Note: the PDK is modified. The flow below ran on ASAP7 with modified .lib files, in which the cells' delays, pin capacitances and power were randomly rescaled. The results are therefore not those of the original ASAP7. The other PDK files (.lef, .gds, wire RC) are unchanged.

===== config.mk =====
export PLATFORM = asap7
export DESIGN_NAME = result_drain
export DESIGN_NICKNAME = d
export VERILOG_FILES = /design/src/rtl/drain_pkg.sv /design/src/rtl/result_sat.sv /design/src/rtl/result_drain.sv
export SDC_FILE = /design/constraint.sdc
export NUM_CORES = 1
export LEC_CHECK = 0
export ABC_AREA = 1
export BUFFER_PORTS_ARGS = -buffer_cell BUFx2_ASAP7_75t_R
export CORE_ASPECT_RATIO = 0.6
export CORE_MARGIN = 3
export CORE_UTILIZATION = 59
export CORNER = TC
export CTS_CLUSTER_DIAMETER = 10
export DETAILED_ROUTE_END_ITERATION = 7
export PLACE_DENSITY_LB_ADDON = 0.05
export SLEW_MARGIN = 20
export SYNTH_ARGS = -nofsm -noshare
export SYNTH_HDL_FRONTEND = slang
export SYNTH_SLANG_ARGS = --single-unit
export TC_NLDM_LIB_FILES = /design/modified/asap7sc7p5t_AO_RVT_TT_nldm_211120.lib /design/modified/asap7sc7p5t_INVBUF_RVT_TT_nldm_220122.lib /design/modified/asap7sc7p5t_OA_RVT_TT_nldm_211120.lib /design/modified/asap7sc7p5t_SIMPLE_RVT_TT_nldm_211120.lib /design/modified/asap7sc7p5t_SEQ_RVT_TT_nldm_220123.lib

===== constraint.sdc =====
# times in ps, capacitances in fF
create_clock -name clk -period 570 [get_ports clk]
set_clock_uncertainty 10 [all_clocks]
set_input_delay 114 -clock clk [delete_from_list [all_inputs] [get_ports clk]]
set_output_delay 114 -clock clk [all_outputs]
set_load 1 [all_outputs]

===== src/rtl/drain_pkg.sv =====
// rtl/drain_pkg.sv - shared types and constants for the result_drain block
// Contents: FSM state enum, default array geometry, index width, saturation bounds.
package drain_pkg;

    localparam int DEF_ROWS      = 4;
    localparam int DEF_COLS      = 4;
    localparam int DEF_ACC_WIDTH = 20;
    localparam int DEF_OUT_WIDTH = 16;

    // Width of the row-major word index over the whole array.
    localparam int IDX_W = $clog2(DEF_ROWS * DEF_COLS);

    typedef enum logic [0:0] {
        IDLE   = 1'b0,
        STREAM = 1'b1
    } state_t;

    // Signed range of an out_width-bit result word (valid for out_width <= 31).
    function automatic int sat_max(input int out_width);
        return (1 << (out_width - 1)) - 1;
    endfunction

    function automatic int sat_min(input int out_width);
        return -(1 << (out_width - 1));
    endfunction

endpackage


===== src/rtl/result_sat.sv =====
// rtl/result_sat.sv - truncate or signed-saturate one accumulator word to the output width
// Ports: word (ACC_WIDTH in), data (OUT_WIDTH out), clip (out, only with RESULT_DRAIN_SAT_EN).
// Macro: RESULT_DRAIN_SAT_EN selects saturation; otherwise the low bits are passed through.
module result_sat
    import drain_pkg::*;
#(
    parameter int ACC_WIDTH = DEF_ACC_WIDTH,
    parameter int OUT_WIDTH = DEF_OUT_WIDTH
) (
    input  logic [ACC_WIDTH-1:0] word,
`ifdef RESULT_DRAIN_SAT_EN
    output logic                 clip,
`endif
    output logic [OUT_WIDTH-1:0] data
);

    generate
        if (OUT_WIDTH == ACC_WIDTH) begin : g_pass
            assign data = word;
`ifdef RESULT_DRAIN_SAT_EN
            assign clip = 1'b0;
`endif
        end else begin : g_narrow
`ifdef RESULT_DRAIN_SAT_EN
            localparam logic signed [ACC_WIDTH-1:0] MAX_W = ACC_WIDTH'(sat_max(OUT_WIDTH));
            localparam logic signed [ACC_WIDTH-1:0] MIN_W = ACC_WIDTH'(sat_min(OUT_WIDTH));

            always_comb begin
                data = word[OUT_WIDTH-1:0];
                clip = 1'b0;
                if ($signed(word) > MAX_W) begin
                    data = MAX_W[OUT_WIDTH-1:0];
                    clip = 1'b1;
                end else if ($signed(word) < MIN_W) begin
                    data = MIN_W[OUT_WIDTH-1:0];
                    clip = 1'b1;
                end
            end
`else
            // Upper accumulator bits are intentionally discarded.
            logic unused_hi;
            assign unused_hi = ^word[ACC_WIDTH-1:OUT_WIDTH];
            assign data      = word[OUT_WIDTH-1:0];
`endif
        end
    endgenerate

endmodule


===== src/rtl/result_drain.sv =====
// rtl/result_drain.sv - snapshot the systolic array accumulators and stream them out row-major
// Ports: clk, rst (sync, active-high), done_in, acc_in (flattened PE accumulators), acc_clear,
//        busy, out_valid/out_ready/out_data/out_row/out_col/out_last stream, overrun (sticky),
//        sat_flag (only with RESULT_DRAIN_SAT_EN).
// Macro: RESULT_DRAIN_SAT_EN enables signed saturation of out_data and the sat_flag port.
module result_drain
    import drain_pkg::*;
#(
    parameter int ROWS      = DEF_ROWS,
    parameter int COLS      = DEF_COLS,
    parameter int ACC_WIDTH = DEF_ACC_WIDTH,
    parameter int OUT_WIDTH = DEF_OUT_WIDTH
) (
    input  logic                          clk,
    input  logic                          rst,
    input  logic                          done_in,
    input  logic [ROWS*COLS*ACC_WIDTH-1:0] acc_in,
    output logic                          acc_clear,
    output logic                          busy,
    output logic                          out_valid,
    input  logic                          out_ready,
    output logic [OUT_WIDTH-1:0]          out_data,
    output logic [$clog2(ROWS)-1:0]       out_row,
    output logic [$clog2(COLS)-1:0]       out_col,
    output logic                          out_last,
`ifdef RESULT_DRAIN_SAT_EN
    output logic                          sat_flag,
`endif
    output logic                          overrun
);

    localparam int N     = ROWS * COLS;
    localparam int ROW_W = $clog2(ROWS);
    localparam int COL_W = $clog2(COLS);
    localparam logic [IDX_W-1:0] LAST_IDX = IDX_W'(N - 1);

    state_t               state;
    state_t               state_nxt;
    logic [IDX_W-1:0]     idx;
    logic [ACC_WIDTH-1:0] snap [N];
    logic                 xfer;
    logic                 at_last;
    logic                 accept;
    logic [OUT_WIDTH-1:0] word_out;
`ifdef RESULT_DRAIN_SAT_EN
    logic                 word_clip;
`endif

    assign at_last = (idx == LAST_IDX);
    assign xfer    = out_valid && out_ready;
    // A new snapshot is taken from IDLE, or exactly on the final transfer so
    // back-to-back results stream without an idle gap.
    assign accept  = done_in && ((state == IDLE) || (xfer && at_last));

    result_sat #(
        .ACC_WIDTH (ACC_WIDTH),
        .OUT_WIDTH (OUT_WIDTH)
    ) u_sat (
        .word (snap[idx]),
`ifdef RESULT_DRAIN_SAT_EN
        .clip (word_clip),
`endif
        .data (word_out)
    );

    always_ff @(posedge clk) begin
        if (rst) begin
            state <= IDLE;
        end else begin
            state <= state_nxt;
        end
    end

    always_comb begin
        state_nxt = state;
        case (state)
            IDLE:    if (done_in) state_nxt = STREAM;
            STREAM:  if (xfer && at_last && !done_in) state_nxt = IDLE;
            default: state_nxt = IDLE;
        endcase
    end

    always_comb begin
        out_valid = (state == STREAM);
        busy      = (state == STREAM);
        out_last  = out_valid && at_last;
        out_data  = out_valid ? word_out : '0;
        out_row   = ROW_W'(32'(idx) / COLS);
        out_col   = COL_W'(32'(idx) % COLS);
`ifdef RESULT_DRAIN_SAT_EN
        sat_flag  = out_valid && word_clip;
`endif
    end

    always_ff @(posedge clk) begin
        if (rst) begin
            idx       <= '0;
            acc_clear <= 1'b0;
            overrun   <= 1'b0;
            for (int i = 0; i < N; i++) begin
                snap[i] <= '0;
            end
        end else begin
            acc_clear <= accept;
            if (accept) begin
                idx <= '0;
                for (int i = 0; i < N; i++) begin
                    snap[i] <= acc_in[i*ACC_WIDTH +: ACC_WIDTH];
                end
            end else if (xfer) begin
                idx <= at_last ? '0 : idx + 1'b1;
            end
            if (done_in && !accept) begin
                overrun <= 1'b1;
            end
        end
    end

endmodule


===== asap7_excerpts/config.mk =====
# Some lines of asap7/config.mk
# A value set with ?= is a default, which the design's own settings replace.
export DONT_USE_CELLS          = *x1p*_ASAP7* *xp*_ASAP7*
export DONT_USE_CELLS          += SDF* ICG*
export IO_PLACER_H             ?= M4
export IO_PLACER_V             ?= M5
export MIN_ROUTING_LAYER       ?= M2
export MIN_CLK_ROUTING_LAYER   ?= M4
export MAX_ROUTING_LAYER       ?= M7

===== asap7_excerpts/tech.lef =====
# Some lines of asap7/lef/asap7_tech_1x_201209.lef
LAYER M2
  TYPE ROUTING ;
  DIRECTION HORIZONTAL ;
  WIDTH 0.018 ;
  PITCH 0.045 0.036 ;
END M2
LAYER M3
  TYPE ROUTING ;
  DIRECTION VERTICAL ;
  PITCH 0.036 ;
  WIDTH 0.018 ;
END M3
LAYER M4
  TYPE ROUTING ;
  DIRECTION HORIZONTAL ;
  PITCH 0.048 ;
  WIDTH 0.024 ;
END M4
LAYER M5
  TYPE ROUTING ;
  DIRECTION VERTICAL ;
  PITCH 0.048 ;
  WIDTH 0.024 ;
END M5
LAYER M6
  TYPE ROUTING ;
  DIRECTION HORIZONTAL ;
  PITCH 0.064 ;
  WIDTH 0.032 ;
END M6
LAYER M7
  TYPE ROUTING ;
  DIRECTION VERTICAL ;
  PITCH 0.064 ;
  WIDTH 0.032 ;
  TYPE ROUTING ;
  DIRECTION VERTICAL ;
END M7
# Some lines of asap7/lef/asap7sc7p5t_28_R_1x_220121a.lef
SITE asap7sc7p5t
  CLASS CORE ;
  SIZE 0.054 BY 0.270 ;
END asap7sc7p5t

===== asap7_excerpts/setRC.tcl =====
# Some lines of asap7/setRC.tcl
# Resistance in kohm and capacitance in fF, per um of wire. Final timing uses extracted values instead.
set_layer_rc -layer M2 -resistance 4.62311E-02 -capacitance 1.84542E-01
set_layer_rc -layer M3 -resistance 3.63251E-02 -capacitance 1.53955E-01
set_layer_rc -layer M4 -resistance 2.03083E-02 -capacitance 1.89434E-01
set_layer_rc -layer M5 -resistance 1.93005E-02 -capacitance 1.71593E-01
set_layer_rc -layer M6 -resistance 1.18619E-02 -capacitance 1.76146E-01
set_layer_rc -layer M7 -resistance 1.25311E-02 -capacitance 1.47030E-01
set_wire_rc -signal -resistance 3.23151E-02 -capacitance 1.73323E-01
set_wire_rc -clock -resistance 5.13971E-02 -capacitance 1.44549E-01

===== asap7_excerpts/modified/cells.lib =====
/* Modified .lib (not the original ASAP7 values) */
/* Excerpt of the modified library that the flow read. It holds, for a selection of cell families,
   the type with the most instances after synthesis (run 1). It also covers part of the worst setup
   path after layout (run 1). Some of that path's arcs have their delay table, with only the index
   points near the path's slews and loads. Further tables are examples, with their first few index
   points only. All files have the units and conditions of the first. Everything else is left out.
   */
/* /design/modified/asap7sc7p5t_INVBUF_RVT_TT_nldm_220122.lib (modified) */
library (asap7sc7p5t_INVBUF_RVT_TT_nldm_211120) {
  delay_model : table_lookup;
  capacitive_load_unit (1,ff);
  leakage_power_unit : "1pW";
  time_unit : "1ps";
  voltage_unit : "1V";
  nom_voltage : 0.7;
  lu_table_template (delay_template_7x7_x1) {
    variable_1 : input_net_transition;
    variable_2 : total_output_net_capacitance;
  }
  power_lut_template (power_template_7x7_x1) {
    variable_1 : input_transition_time;
    variable_2 : total_output_net_capacitance;
  }
  cell (BUFx2_ASAP7_75t_R) {
    area : 0.0729;
    leakage_power () {
      value : 76.3986;
    }
    pin (Y) {
      direction : output;
      function : "A";
      timing () {
        related_pin : "A";
        timing_sense : positive_unate;
        timing_type : combinational;
        cell_rise (delay_template_7x7_x1) {
          index_1 ("20, 40");
          index_2 ("1.44, 2.88");
          values ( \
            "22.6519, 26.0253", \
            "28.1817, 31.6608" \
          );
        }
      }
    }
    pin (A) {
      direction : input;
      capacitance : 0.486194;
      rise_capacitance : 0.486194;
      fall_capacitance : 0.486149;
    }
  }
  cell (BUFx3_ASAP7_75t_R) {
    area : 0.08748;
    pin (Y) {
      direction : output;
      function : "A";
      timing () {
        related_pin : "A";
        timing_sense : positive_unate;
        timing_type : combinational;
        cell_rise (delay_template_7x7_x1) {
          index_1 ("40, 80");
          index_2 ("23.04, 46.08");
          values ( \
            "56.6903, 87.6947", \
            "64.0988, 95.1745" \
          );
        }
      }
    }
    pin (A) {
      direction : input;
      capacitance : 0.572927;
      rise_capacitance : 0.572927;
      fall_capacitance : 0.572905;
    }
  }
  cell (INVx1_ASAP7_75t_R) {
    area : 0.04374;
    leakage_power () {
      value : 45.5313;
    }
    pin (Y) {
      direction : output;
      function : "!A";
      timing () {
        related_pin : "A";
        timing_sense : negative_unate;
        timing_type : combinational;
        cell_rise (delay_template_7x7_x1) {
          index_1 ("40, 80, 160");
          index_2 ("5.76, 11.52, 23.04");
          values ( \
            "27.1741, 42.5088, 73.3026", \
            "36.9373, 53.0082, 83.6604", \
            "50.8441, 72.148, 104.725" \
          );
        }
      }
      internal_power () {
        related_pin : "A";
        rise_power (power_template_7x7_x1) {
          index_1 ("5, 10");
          index_2 ("0.72, 1.44, 2.88");
          values ( \
            "0.133734, 0.137233, 0.139597", \
            "0.127861, 0.131162, 0.132173" \
          );
        }
      }
    }
    pin (A) {
      direction : input;
      capacitance : 0.874098;
      rise_capacitance : 0.874098;
      fall_capacitance : 0.873702;
    }
  }
}
/* /design/modified/asap7sc7p5t_OA_RVT_TT_nldm_211120.lib (modified) */
library (asap7sc7p5t_OA_RVT_TT_nldm_211120) {
  lu_table_template (delay_template_7x7_x1) {
    variable_1 : input_net_transition;
    variable_2 : total_output_net_capacitance;
  }
  cell (OA21x2_ASAP7_75t_R) {
    area : 0.10206;
    leakage_power () {
      value : 104.915;
    }
    pin (Y) {
      direction : output;
      function : "(A1 * B) + (A2 * B)";
      timing () {
        related_pin : "A1";
        timing_sense : positive_unate;
        timing_type : combinational;
        cell_rise (delay_template_7x7_x1) {
          index_1 ("5, 10");
          index_2 ("1.44, 2.88");
          values ( \
            "18.7211, 21.9943", \
            "20.0709, 23.3419" \
          );
        }
      }
    }
    pin (A1) {
      direction : input;
      capacitance : 0.765464;
      rise_capacitance : 0.75506;
      fall_capacitance : 0.765464;
    }
    pin (A2) {
      direction : input;
      capacitance : 0.80715;
      rise_capacitance : 0.805815;
      fall_capacitance : 0.80715;
    }
    pin (B) {
      direction : input;
      capacitance : 0.790263;
      rise_capacitance : 0.790263;
      fall_capacitance : 0.779853;
    }
  }
}
/* /design/modified/asap7sc7p5t_SIMPLE_RVT_TT_nldm_211120.lib (modified) */
library (asap7sc7p5t_SIMPLE_RVT_TT_nldm_211120) {
  lu_table_template (delay_template_7x7_x1) {
    variable_1 : input_net_transition;
    variable_2 : total_output_net_capacitance;
  }
  power_lut_template (power_template_7x7_x1) {
    variable_1 : input_transition_time;
    variable_2 : total_output_net_capacitance;
  }
  cell (AND2x2_ASAP7_75t_R) {
    area : 0.08748;
    leakage_power () {
      value : 88.3737;
    }
    pin (Y) {
      direction : output;
      function : "(A * B)";
      timing () {
        related_pin : "A";
        timing_sense : positive_unate;
        timing_type : combinational;
        cell_rise (delay_template_7x7_x1) {
          index_1 ("5, 10, 20");
          index_2 ("1.44, 2.88, 5.76");
          values ( \
            "13.3427, 15.8031, 20.0777", \
            "14.1744, 16.6274, 20.9185", \
            "15.7595, 18.2083, 22.4885" \
          );
        }
      }
    }
    pin (A) {
      direction : input;
      capacitance : 0.613824;
      rise_capacitance : 0.613824;
      fall_capacitance : 0.597031;
    }
    pin (B) {
      direction : input;
      capacitance : 0.668429;
      rise_capacitance : 0.668052;
      fall_capacitance : 0.668429;
    }
  }
  cell (NAND2x1_ASAP7_75t_R) {
    area : 0.08748;
    leakage_power () {
      value : 62.9525;
    }
    pin (Y) {
      direction : output;
      function : "(!A) + (!B)";
      timing () {
        related_pin : "A";
        timing_sense : negative_unate;
        timing_type : combinational;
        cell_rise (delay_template_7x7_x1) {
          index_1 ("5, 10");
          index_2 ("0.72, 1.44, 2.88");
          values ( \
            "8.71676, 11.2067, 16.0632", \
            "10.1577, 12.7294, 17.5696" \
          );
        }
      }
    }
    pin (A) {
      direction : input;
      capacitance : 1.11891;
      rise_capacitance : 1.11891;
      fall_capacitance : 1.07799;
    }
    pin (B) {
      direction : input;
      capacitance : 1.11907;
      rise_capacitance : 1.11739;
      fall_capacitance : 1.11907;
    }
  }
  cell (NOR3x1_ASAP7_75t_R) {
    area : 0.16038;
    leakage_power () {
      value : 74.9488;
    }
    pin (Y) {
      direction : output;
      function : "(!A * !B * !C)";
      timing () {
        related_pin : "A";
        timing_sense : negative_unate;
        timing_type : combinational;
        cell_rise (delay_template_7x7_x1) {
          index_1 ("40, 80");
          index_2 ("0.72, 1.44");
          values ( \
            "10.6439, 13.5393", \
            "13.1339, 17.0935" \
          );
        }
      }
      internal_power () {
        related_pin : "C";
        rise_power (power_template_7x7_x1) {
          index_1 ("5, 10, 20");
          index_2 ("0.72, 1.44");
          values ( \
            "0.643705, 0.644627", \
            "0.640451, 0.642684", \
            "0.636629, 0.638518" \
          );
        }
      }
    }
    pin (A) {
      direction : input;
      capacitance : 1.39479;
      rise_capacitance : 1.39479;
      fall_capacitance : 1.39153;
    }
    pin (B) {
      direction : input;
      capacitance : 1.3549;
      rise_capacitance : 1.30059;
      fall_capacitance : 1.3549;
    }
    pin (C) {
      direction : input;
      capacitance : 1.30931;
      rise_capacitance : 1.24926;
      fall_capacitance : 1.30931;
    }
  }
  cell (OR3x1_ASAP7_75t_R) {
    area : 0.08748;
    leakage_power () {
      value : 82.9807;
    }
    pin (Y) {
      direction : output;
      function : "(A) + (B) + (C)";
      timing () {
        related_pin : "A";
        timing_sense : positive_unate;
        timing_type : combinational;
        cell_rise (delay_template_7x7_x1) {
          index_1 ("5, 10");
          index_2 ("0.72, 1.44, 2.88");
          values ( \
            "11.9742, 14.7285, 19.9626", \
            "13.4824, 16.2314, 21.4738" \
          );
        }
      }
    }
    pin (A) {
      direction : input;
      capacitance : 0.780792;
      rise_capacitance : 0.780792;
      fall_capacitance : 0.778024;
    }
    pin (B) {
      direction : input;
      capacitance : 0.730042;
      rise_capacitance : 0.715101;
      fall_capacitance : 0.730042;
    }
    pin (C) {
      direction : input;
      capacitance : 0.730419;
      rise_capacitance : 0.714084;
      fall_capacitance : 0.730419;
    }
  }
}
/* /design/modified/asap7sc7p5t_SEQ_RVT_TT_nldm_220123.lib (modified) */
library (asap7sc7p5t_SEQ_RVT_TT_nldm_220123) {
  lu_table_template (delay_template_7x7) {
    variable_1 : input_net_transition;
    variable_2 : total_output_net_capacitance;
  }
  power_lut_template (passive_power_template_7x1) {
    variable_1 : input_transition_time;
  }
  cell (DFFHQNx1_ASAP7_75t_R) {
    area : 0.2916;
    leakage_power () {
      value : 176.897;
    }
    pin (QN) {
      direction : output;
      function : "IQN";
    }
    pin (CLK) {
      direction : input;
      capacitance : 0.474736;
      rise_capacitance : 0.474467;
      fall_capacitance : 0.474736;
      internal_power () {
        when : "(!D * !QN)";
        fall_power (passive_power_template_7x1) {
          index_1 ("5, 10");
          values ( \
            "1.10177, 1.09518" \
          );
        }
      }
    }
    pin (D) {
      direction : input;
      capacitance : 0.558822;
      rise_capacitance : 0.558822;
      fall_capacitance : 0.555706;
    }
    ff (IQN,IQNN) {
      clocked_on : "CLK";
      next_state : "!D";
    }
  }
  cell (DFFHQNx2_ASAP7_75t_R) {
    area : 0.30618;
    pin (QN) {
      direction : output;
      function : "IQN";
      timing () {
        related_pin : "CLK";
        timing_sense : non_unate;
        timing_type : rising_edge;
        cell_fall (delay_template_7x7) {
          index_1 ("20, 40");
          index_2 ("11.52, 23.04");
          values ( \
            "95.7333, 118.88", \
            "101.682, 124.818" \
          );
        }
      }
    }
    pin (CLK) {
      direction : input;
      capacitance : 0.474859;
      rise_capacitance : 0.474859;
      fall_capacitance : 0.474516;
    }
    pin (D) {
      direction : input;
      capacitance : 0.559029;
      rise_capacitance : 0.559029;
      fall_capacitance : 0.555874;
    }
    ff (IQN,IQNN) {
      clocked_on : "CLK";
      next_state : "!D";
    }
  }
}

(results with the modified .lib)
# Word-level counts from Yosys, hierarchy flattened
# Memory sizes are Yosys's and may differ from the RTL's. A register that Yosys moved wholly into a read port is not among the register bits.
# Cells that the tools add are included.
[word_totals] output_inout_bits=25 word_cells=62 mem_bits_rw=320 regBits=7 input_bits=324 mem_count=1
[op_classes] eq_ne=1 n_addsub=1 n_bitwise=17 mux=28 n_reduce_logical=10
[memory_table] memory="snap" words=16 word_bits=20 rd=1 rd_ports_with_merged_regs=1 write_ports=16 line_no="result_drain.sv:40" rtl="logic [ACC_WIDTH-1:0] snap [N];"
[op_table] cell="two-way mux 20 bit" count=16
[op_table] cell="two-way mux 16 bit" count=1
[op_table] cell="bitwise OR 1 bit" count=16
[op_table] cell="two-way mux 4 bit" count=3
[op_table] cell="two-way mux 1 bit" count=7
[op_table] cell="logical AND 1 bit" count=6
[op_table] cell="adder 4 x 1 -> 4 bit, second input constant" count=1
[op_table] cell="== test 4 bit, second input constant" count=1
[op_table] cell="zero test 1 bit" count=2
[op_table] cell="case mux 1 bit (2 select lines)" count=1
[op_table] cell="OR reduction 2 bit" count=1
[op_table] cell="logical OR 1 bit" count=1
[op_table] cell="NOT 1 bit" count=1

# Depth between registers and ports, before layout
# Gate-level depths: netlist (run 1).
[logic_depth] depth_word=8 ltp_mapped=11 depth_no_buf=9

# Hierarchy
# Synthesis (run 1) repeated with hierarchy kept, for this count alone.
[hier_totals] hier_cells=2899 area_unflattened_um2=355.096
[by_module_without_submodules] module="result_drain" area_each_um2=353.930 cells_per_inst=2883 seq_area_each_um2=96.520 instances=1
[by_module_without_submodules] module="result_sat" area_each_um2=1.166 cells_per_inst=16 seq_area_each_um2=0.000 instances=1

# Least setup slack after synthesis (run 1)
# No wires, ideal clock.
[synth_timing] kind="flip-flop to output port" from="reg with a tool-made name" to="out out_data[11]" required_ps=446.0 setup_slack_ps=251.2 path_buffers=2 stages_incl_launch_ff=7 arrival_time_ps=194.8 path_cell_list="DFFHQNx1 -> BUFx3 -> INVx1 -> BUFx2 -> NOR3x1 -> NOR2x1 -> NOR2x1"
[synth_lines] item="end: declaration" line_no="result_drain.sv:22" rtl="output logic [OUT_WIDTH-1:0] out_data,"

# Cells and area after synthesis (run 1), for the excerpt's cell types
[synth_cells_by_type] lib_cell="NOR3x1" count=640 total_area_um2=102.643
[synth_cells_by_type] lib_cell="INVx1" count=470 total_area_um2=20.558
[synth_cells_by_type] lib_cell="DFFHQNx1" count=267 total_area_um2=77.857
[synth_cells_by_type] lib_cell="AND2x2" count=129 total_area_um2=11.285
[synth_cells_by_type] lib_cell="NAND2x1" count=100 total_area_um2=8.748
[synth_cells_by_type] lib_cell="BUFx2" count=70 total_area_um2=5.103
[synth_cells_by_type] lib_cell="BUFx3" count=43 total_area_um2=3.762
[synth_cells_by_type] lib_cell="OA21x2" count=2 total_area_um2=0.204
[synth_cells_by_type] lib_cell="OR3x1" count=1 total_area_um2=0.087
[synth_cells_by_type] lib_cell="types not in the excerpt (11)" count=678 total_area_um2=69.211
[synth_cells_by_type] lib_cell="total" count=2400 total_area_um2=299.459

# Slew, load and delay along the final worst setup path (run 1)
# Extracted parasitics: loads include the wires, and delays are computed at the effective capacitance, not at the whole load.
[layout_launch] kind="flip-flop to output port" launch_clk_at_ps=89.6
[layout_path_arcs] lib_cell="DFFHQNx2" arc="CLK->QN" edges="rise->fall" wire_delay_in_ps=0.0 input_transition_ps=25.9 output_load_fF=14.28 cell_delay_ps=101.1
[layout_path_arcs] lib_cell="INVx1" arc="A->Y" edges="fall->rise" wire_delay_in_ps=2.1 input_transition_ps=77.1 output_load_fF=7.11 cell_delay_ps=39.4
[layout_path_arcs] lib_cell="BUFx3" arc="A->Y" edges="rise->rise" wire_delay_in_ps=1.3 input_transition_ps=53.4 output_load_fF=40.96 cell_delay_ps=76.1
[layout_path_arcs] lib_cell="NOR3x1" arc="C->Y" edges="rise->fall" wire_delay_in_ps=12.5 input_transition_ps=143.4 output_load_fF=3.68 cell_delay_ps=38.8
[layout_path_arcs] lib_cell="NOR3x1" arc="A->Y" edges="fall->rise" wire_delay_in_ps=1.2 input_transition_ps=41.6 output_load_fF=1.11 cell_delay_ps=12.3
[layout_path_arcs] lib_cell="NOR2x1" arc="B->Y" edges="rise->fall" wire_delay_in_ps=0.1 input_transition_ps=19.0 output_load_fF=1.12 cell_delay_ps=8.6
[layout_path_arcs] lib_cell="NOR2x1" arc="B->Y" edges="fall->rise" wire_delay_in_ps=0.0 input_transition_ps=9.5 output_load_fF=2.45 cell_delay_ps=10.8
[layout_path_arcs] lib_cell="BUFx2" arc="A->Y" edges="rise->rise" wire_delay_in_ps=0.4 input_transition_ps=25.0 output_load_fF=1.36 cell_delay_ps=23.8
[layout_path_end] arrival_time_ps=418.4 required_ps=446.0 setup_slack_ps=27.6

(results with the modified .lib)
==> results.env, run 1 <==
MAX_SLEW.WORST_PIN.SLEW_PS=242
CTS_MAX_LEVEL=1
CTS_POST_SETUP_BUFFERS_INSERTED=0
NUMBER_OF_BUFFERS_ADDED_BY_THE_CLOCK_TREE_SYNTHESIS_STEP=17
FIN_CELLS=2767
DIE_HEIGHT_UM=23.5
CLOCK.FMAX_GHz=1.84
CRITICAL_PATH.TOP_DELAY_FAMILY='buffers and inverters'
CRITPATHMAXSTAGEDELAY_PS=101
ROUTE.DETAILED.WL_PER_INST_UM=2.44
WIDTH_OF_THE_DIE_UM=35.1
SETUP_TNS_PS=0
CTS_ROOT_BUFFER='BUFx8_ASAP7_75t_R'
MAXCAPVIOLATIONS=0
WORSTHOLDPATHCELLS=5
POWER.TOTAL_mW=2.21
SETUP_VIOLATIONS=0
TOTAL_DETAILED_ROUTING_WIRELENGTH_UM=6740
CRIT_PATH_CELL_TRACE='INVx1 -> BUFx3 -> NOR3x1 -> NOR3x1 -> NOR2x1 -> NOR2x1 -> BUFx2'
TIMING.CRITICAL_PATH.FANOUT_MAX=28
YOSYS_WARNINGS=1
FIRST_ITER_VIOLATIONS=322
ANTENNA_LEFT=0
DP_HPWL_UM=5210
SMALLEST_HOLD_SLACK_PS=37.8
CELL_AREA_POWER_DENSITY_mW_PER_MM2=6970
LAYOUT.NETS=2923
POWER.STATIC_LEAKAGE_nW=175
CTS-ROOT-TO-SINK-BUFFERS=3
SYNTHESIS.AREA_PER_INSTANCE_UM2=0.125
NETLIST_AREA_UM2=299
TIMING.FINAL.HOLD_VIOLATIONS=0
GRT_SETUP_UNREPAIRED='no'
SYN-NUM-NETS=2724
VIASPERCELL=6.68
POST-PLACE-CELLS=2737
LAYOUT_WORST_PATH_CYCLE_SHARE_PCT=95.2
FLOORPLAN.ROWS=63
PATH_CLASS='flip-flop to output pin'
COREAREA_UM2=494
CRIT_PATH_START_KIND='flip-flop'
N_ANTENNA_CELL=0
INSERTION_DELAY_PS=88
VDD.IR_DROP.WORST_mV=4.48
FINAL_LAYOUT_SIZE_SUFFIX_GT1_SHARE_PCT=26.9
FF2FF_SETUP_SLACK_PS=170
REPORT.FINAL.SLEW_VIOL_COUNT=0
CRITPATHBUFINV=3
CLOCK_TREE_FROM_TRITONCTS='built'
DETAILROUTE.VIA_COUNT=18497
END_KIND='output pin'
CRIT_CELLS=7
SYNTH.FF_LATCH_COUNT=267
RUN_STATUS='completed'
CTS_REPAIR_RESIZES=0
LOGIC_DEPTH_OF_THE_WORST_REGISTER_TO_REGISTER_PATH=7
FIRST_GLOBAL_VIAS=17519
ROUTABILITY_CONG=0.571
COMMONEST_CELLS_AFTER_ROUTING_FILL_AND_TAPS_ASIDE='NOR3x1_ASAP7_75t_R, INVx1_ASAP7_75t_R, NOR2x1_ASAP7_75t_R'
HP-CLASS='primary input to flip-flop'
CPMAXSTAGEDELAYCELL='DFFHQNx2_ASAP7_75t_R'
CLOCK_SINK_COUNT=267
PLACEMENT.IO_BUFFERS=284
AREA_GROWTH_SYNTH_TO_FINISH_PCT=5.96
WORST_CASE_HEADROOM_TO_THE_MAX_SLEW_LIMIT_PCT=24.5
FINAL_DESIGN_AREA_NO_FILL_UM2=317
POST-ROUTE-DRC-COUNT=0
GLOBALROUTEOVERFLOWTOTAL=0
INITIAL_UTILIZATION_PCT=60.6
CTSHOLDBUFFERS=0
POST_SYNTH_NUM_CELL_TYPES=20
SYNTHESIS.INSTANCES=2400
FIRSTDRTPASSITERS=4
FLOORPLAN.DIE_AREA_UM2=823
MIN_PERIOD_PS=542
CLKSLEWWORSTSETUPHOLDPATHS_PS=26
CP_DATA_ARRIVAL_TIME_PS=418
YOSYSSEQAREASHARE_PCT=26.0
TOP_LEVEL_PORTS=349
GRT_MAX_DEGREE=77
CRITICAL_PATH_REQUIRED_PS=446
GRT_USE_TOTAL_PCT=9.55
DPL_CELL_AREA_UM2=311
FIRST_PASS_GRT_WIRE_LENGTH_UM=9950
FINAL_COMMON_CELL='NOR3x1_ASAP7_75t_R'
[tightest hold or removal path: cells and delay by family]
family	cells	cell delay [ps]
buffers and inverters	3	26
and+or+nand+nor	2	15
[cells by family after synthesis]
family          Yosys count  share of synthesized area [%]
buf+inv                 732                           15.6
simple gates           1398                           58.3
flops                   267                           26.0
compound gates            3                          0.107
[state kept, by name, indices dropped and copies added (netlist names), named ones only]
signal / count
acc_clear: 1
busy: 1
overrun: 1
idx: 4
snap: 256
[final timing paths]
path,endpoint,start
setup reg to reg,snap[2][11],busy
setup / recovery,out_data[4],flip-flop
hold reg to reg,overrun,overrun
hold / removal,snap[9][6],acc_in[186]
[metal layers]
metal,GRT usage (%),vias to the layer above,routed length [µm]
M3,15.3,857,2580
M4,3.74,251,681
M7,0,-,0
M5,5.01,0,619
M2,23.2,9863,2860
M6,0,0,0
M1,-,7526,-
[cell usage after synthesis]
cell | instances | area [µm²]
AND3x4_ASAP7_75t_R | 1 | 0.204
AND3x1_ASAP7_75t_R | 7 | 0.612
OA21x2_ASAP7_75t_R | 2 | 0.204
BUFx4_ASAP7_75t_R | 3 | 0.306
INVx1_ASAP7_75t_R | 470 | 20.6
DFFHQNx1_ASAP7_75t_R | 267 | 77.9
NOR2x1_ASAP7_75t_R | 425 | 37.2
BUFx3_ASAP7_75t_R | 43 | 3.76
BUFx12f_ASAP7_75t_R | 33 | 8.66
INVx2_ASAP7_75t_R | 92 | 5.37
OAI21x1_ASAP7_75t_R | 1 | 0.117
NOR2x2_ASAP7_75t_R | 95 | 13.9
AND2x2_ASAP7_75t_R | 129 | 11.3
NOR3x1_ASAP7_75t_R | 640 | 103
BUFx5_ASAP7_75t_R | 2 | 0.233
BUFx4f_ASAP7_75t_R | 3 | 0.350
OR3x1_ASAP7_75t_R | 1 | 0.0875
BUFx2_ASAP7_75t_R | 70 | 5.10
NAND2x1_ASAP7_75t_R | 100 | 8.75
BUFx6f_ASAP7_75t_R | 16 | 2.33
[power by group]
| group | total, mW | internal [mW] | leakage, nW | switching, mW |
|---|---|---|---|---|
| logic | 0.422 | 0.186 | 123 | 0.235 |
| registers | 1.20 | 1.16 | 46.5 | 0.0363 |
| clock network | 0.596 | 0.392 | 5.15 | 0.204 |
[per-stage QoR]
stage	utilization (%)	setup slack (ps)
floorplan	-	251
global placement	62.9	132
detailed placement	62.9	133
CTS	64.1	36.0
global route	64.2	21.9
finish	64.2	27.6
[final cells by class]
cell class,instances,area (µm²)
Clock inverter,6,0.379
Multi-Input combinational cell,1401,175
Inverter,562,25.9
Sequential cell,267,77.9
Fill cell,2729,177
Tap cell,158,4.61
Clock buffer,23,5.67
Timing Repair Buffer,350,27.9
Note: power is estimated with default switching activity, not from simulation.
==> inputs of run 2 (changes only) <==
Settings changed: CTS_BUF_LIST from default to BUFx4_ASAP7_75t_R BUFx8_ASAP7_75t_R BUFx16f_ASAP7_75t_R.
(results with the modified .lib)
==> results.env, run 2 (synthesized netlist as in run 1, its figures left out) <==
RUN_STATUS='completed'
CTS_ROOT_BUFFER='BUFx8_ASAP7_75t_R'
CTS_POST_SETUP_BUFFERS_INSERTED=0  # unchanged
INSERTION_DELAY_PS=88  # about the same
POST-ROUTE-DRC-COUNT=0  # unchanged
CTS-ROOT-TO-SINK-BUFFERS=3  # unchanged
CRITICAL_PATH_REQUIRED_PS=446  # about the same
DETAILROUTE.VIA_COUNT=18472  # -0.14%
LARGEST-REGISTER='snap'
PLACEMENT.IO_BUFFERS=284  # unchanged
DP_HPWL_UM=5210  # unchanged
LAYOUT_WORST_PATH_CYCLE_SHARE_PCT=95.2  # about the same
GRT_USE_TOTAL_PCT=9.55  # about the same
CTSHOLDBUFFERS=0  # unchanged
N_ANTENNA_CELL=0  # unchanged
CLKSLEWWORSTSETUPHOLDPATHS_PS=26  # about the same
CTS_MAX_LEVEL=1  # unchanged
PATH_CLASS='flip-flop to output pin'
FIRST_GLOBAL_VIAS=17529  # +0.057%
COREAREA_UM2=494  # unchanged
TOTAL_DETAILED_ROUTING_WIRELENGTH_UM=6740  # about the same
MAX_SLEW.WORST_PIN.SLEW_PS=241  # -0.219 ps
MIN_PERIOD_PS=542  # +0.0449 ps
FINAL_COMMON_CELL='NOR3x1_ASAP7_75t_R'
SETUP_TNS_PS=0  # unchanged
POWER.STATIC_LEAKAGE_nW=175  # -0.14%
TOP_LEVEL_PORTS=349  # unchanged
GRT_MAX_DEGREE=77  # unchanged
ANTENNA_LEFT=0  # unchanged
TIMING.CRITICAL_PATH.FANOUT_MAX=28  # unchanged
VDD.IR_DROP.WORST_mV=4.48  # about the same
FIRST_ITER_VIOLATIONS=308  # -4.3%
WIDTH_OF_THE_DIE_UM=35.1  # unchanged
REG.LARGEST.LIST='snap (256), idx (4)'
CP_DATA_ARRIVAL_TIME_PS=418  # about the same
TIMING.FINAL.HOLD_VIOLATIONS=0  # unchanged
GLOBALROUTEOVERFLOWTOTAL=0  # unchanged
INITIAL_UTILIZATION_PCT=60.6  # unchanged
FLOORPLAN.DIE_AREA_UM2=823  # unchanged
ROUTE.DETAILED.WL_PER_INST_UM=2.44  # about the same
COMMONEST_CELLS_AFTER_ROUTING_FILL_AND_TAPS_ASIDE='NOR3x1_ASAP7_75t_R, INVx1_ASAP7_75t_R, NOR2x1_ASAP7_75t_R'
NUMBER_OF_BUFFERS_ADDED_BY_THE_CLOCK_TREE_SYNTHESIS_STEP=17  # unchanged
SETUP_VIOLATIONS=0  # unchanged
MAXCAPVIOLATIONS=0  # unchanged
FINAL_LAYOUT_SIZE_SUFFIX_GT1_SHARE_PCT=26.7  # -0.19 points
FLOORPLAN.ROWS=63  # unchanged
WORST_CASE_HEADROOM_TO_THE_MAX_SLEW_LIMIT_PCT=24.5  # +0.069 points
POWER.TOTAL_mW=2.19  # -1.2%
CTS_REPAIR_RESIZES=0  # unchanged
GRT_SETUP_UNREPAIRED='no'
LAYOUT.NETS=2923  # unchanged
REPORT.FINAL.SLEW_VIOL_COUNT=0  # unchanged
AREA_GROWTH_SYNTH_TO_FINISH_PCT=5.85
VIASPERCELL=6.68  # -0.14%
CRIT_PATH_START_KIND='flip-flop'
ROUTABILITY_CONG=0.571  # unchanged
CLOCK_SINK_COUNT=267  # unchanged
CELL_AREA_POWER_DENSITY_mW_PER_MM2=6900  # -1.1%
NUMBER_OF_FLIP_FLOPS_UNDER_THE_LARGEST_REGISTER_NAME=256  # unchanged
CLOCK.FMAX_GHz=1.84  # about the same
CLOCK_TREE_FROM_TRITONCTS='built'
HP-CLASS='primary input to flip-flop'
FIRST_PASS_GRT_WIRE_LENGTH_UM=9950  # about the same
DIE_HEIGHT_UM=23.5  # unchanged
FIRSTDRTPASSITERS=4  # unchanged
END_KIND='output pin'
==> run 2: through the flow <==
stage               utilization [%]  setup slack, ps  cells  cell area, µm²  hold slack [ps]
finish                         64.1             27.5   2767             317             37.8
global route                   64.1             21.9   2767             317             35.8
CTS                            64.1             36.0   2766             317             38.0
detailed placement             62.9              133   2737             311             55.6
global placement               62.9              132   2737             311             54.7
floorplan                         -              251   2400             299             55.3
==> run 2: layout make-up <==
class                           count  area, µm²
Inverter                          562       25.9
Multi-Input combinational cell   1401        175
Tap cell                          158       4.61
Fill cell                        2730        177
Sequential cell                   267       77.9
Clock buffer                       18       5.12
Timing Repair Buffer              350       27.9
Clock inverter                     11      0.598
==> run 2: metal layers <==
layer  global-route usage (%)  routed length [µm]  up-vias
M1                          -                   -     7526
M5                       5.01                 617        0
M7                          0                   0        -
M3                       15.3                2580      865
M4                       3.74                 687      249
M2                       23.2                2860     9832
M6                          0                   0        0
==> run 2: where the power goes <==
part	switching, mW	total [mW]	leakage, nW	internal (mW)
clock	0.204	0.569	4.91	0.366
combinational	0.235	0.422	123	0.186
sequential	0.0363	1.20	46.5	1.16
==> run 2: worst paths after layout <==
path / start / endpoint / slack (ps) / cells past startpoint
setup / recovery: flip-flop / out_data[4] / 28 / 7
hold / removal: acc_in[186] / snap[9][6] / 38 / 5
setup reg to reg: busy / snap[2][11] / 170 / 7
hold reg to reg: overrun / overrun / 55 / 2
==> run 2: worst max-delay path: stages, from the launching register on <==
cell and delay [ps]:
DFFHQNx2_ASAP7_75t_R 101, INVx1_ASAP7_75t_R 39, BUFx3_ASAP7_75t_R 76, NOR3x1_ASAP7_75t_R 39, NOR3x1_ASAP7_75t_R 12, NOR2x1_ASAP7_75t_R 9
NOR2x1_ASAP7_75t_R 11, BUFx2_ASAP7_75t_R 24
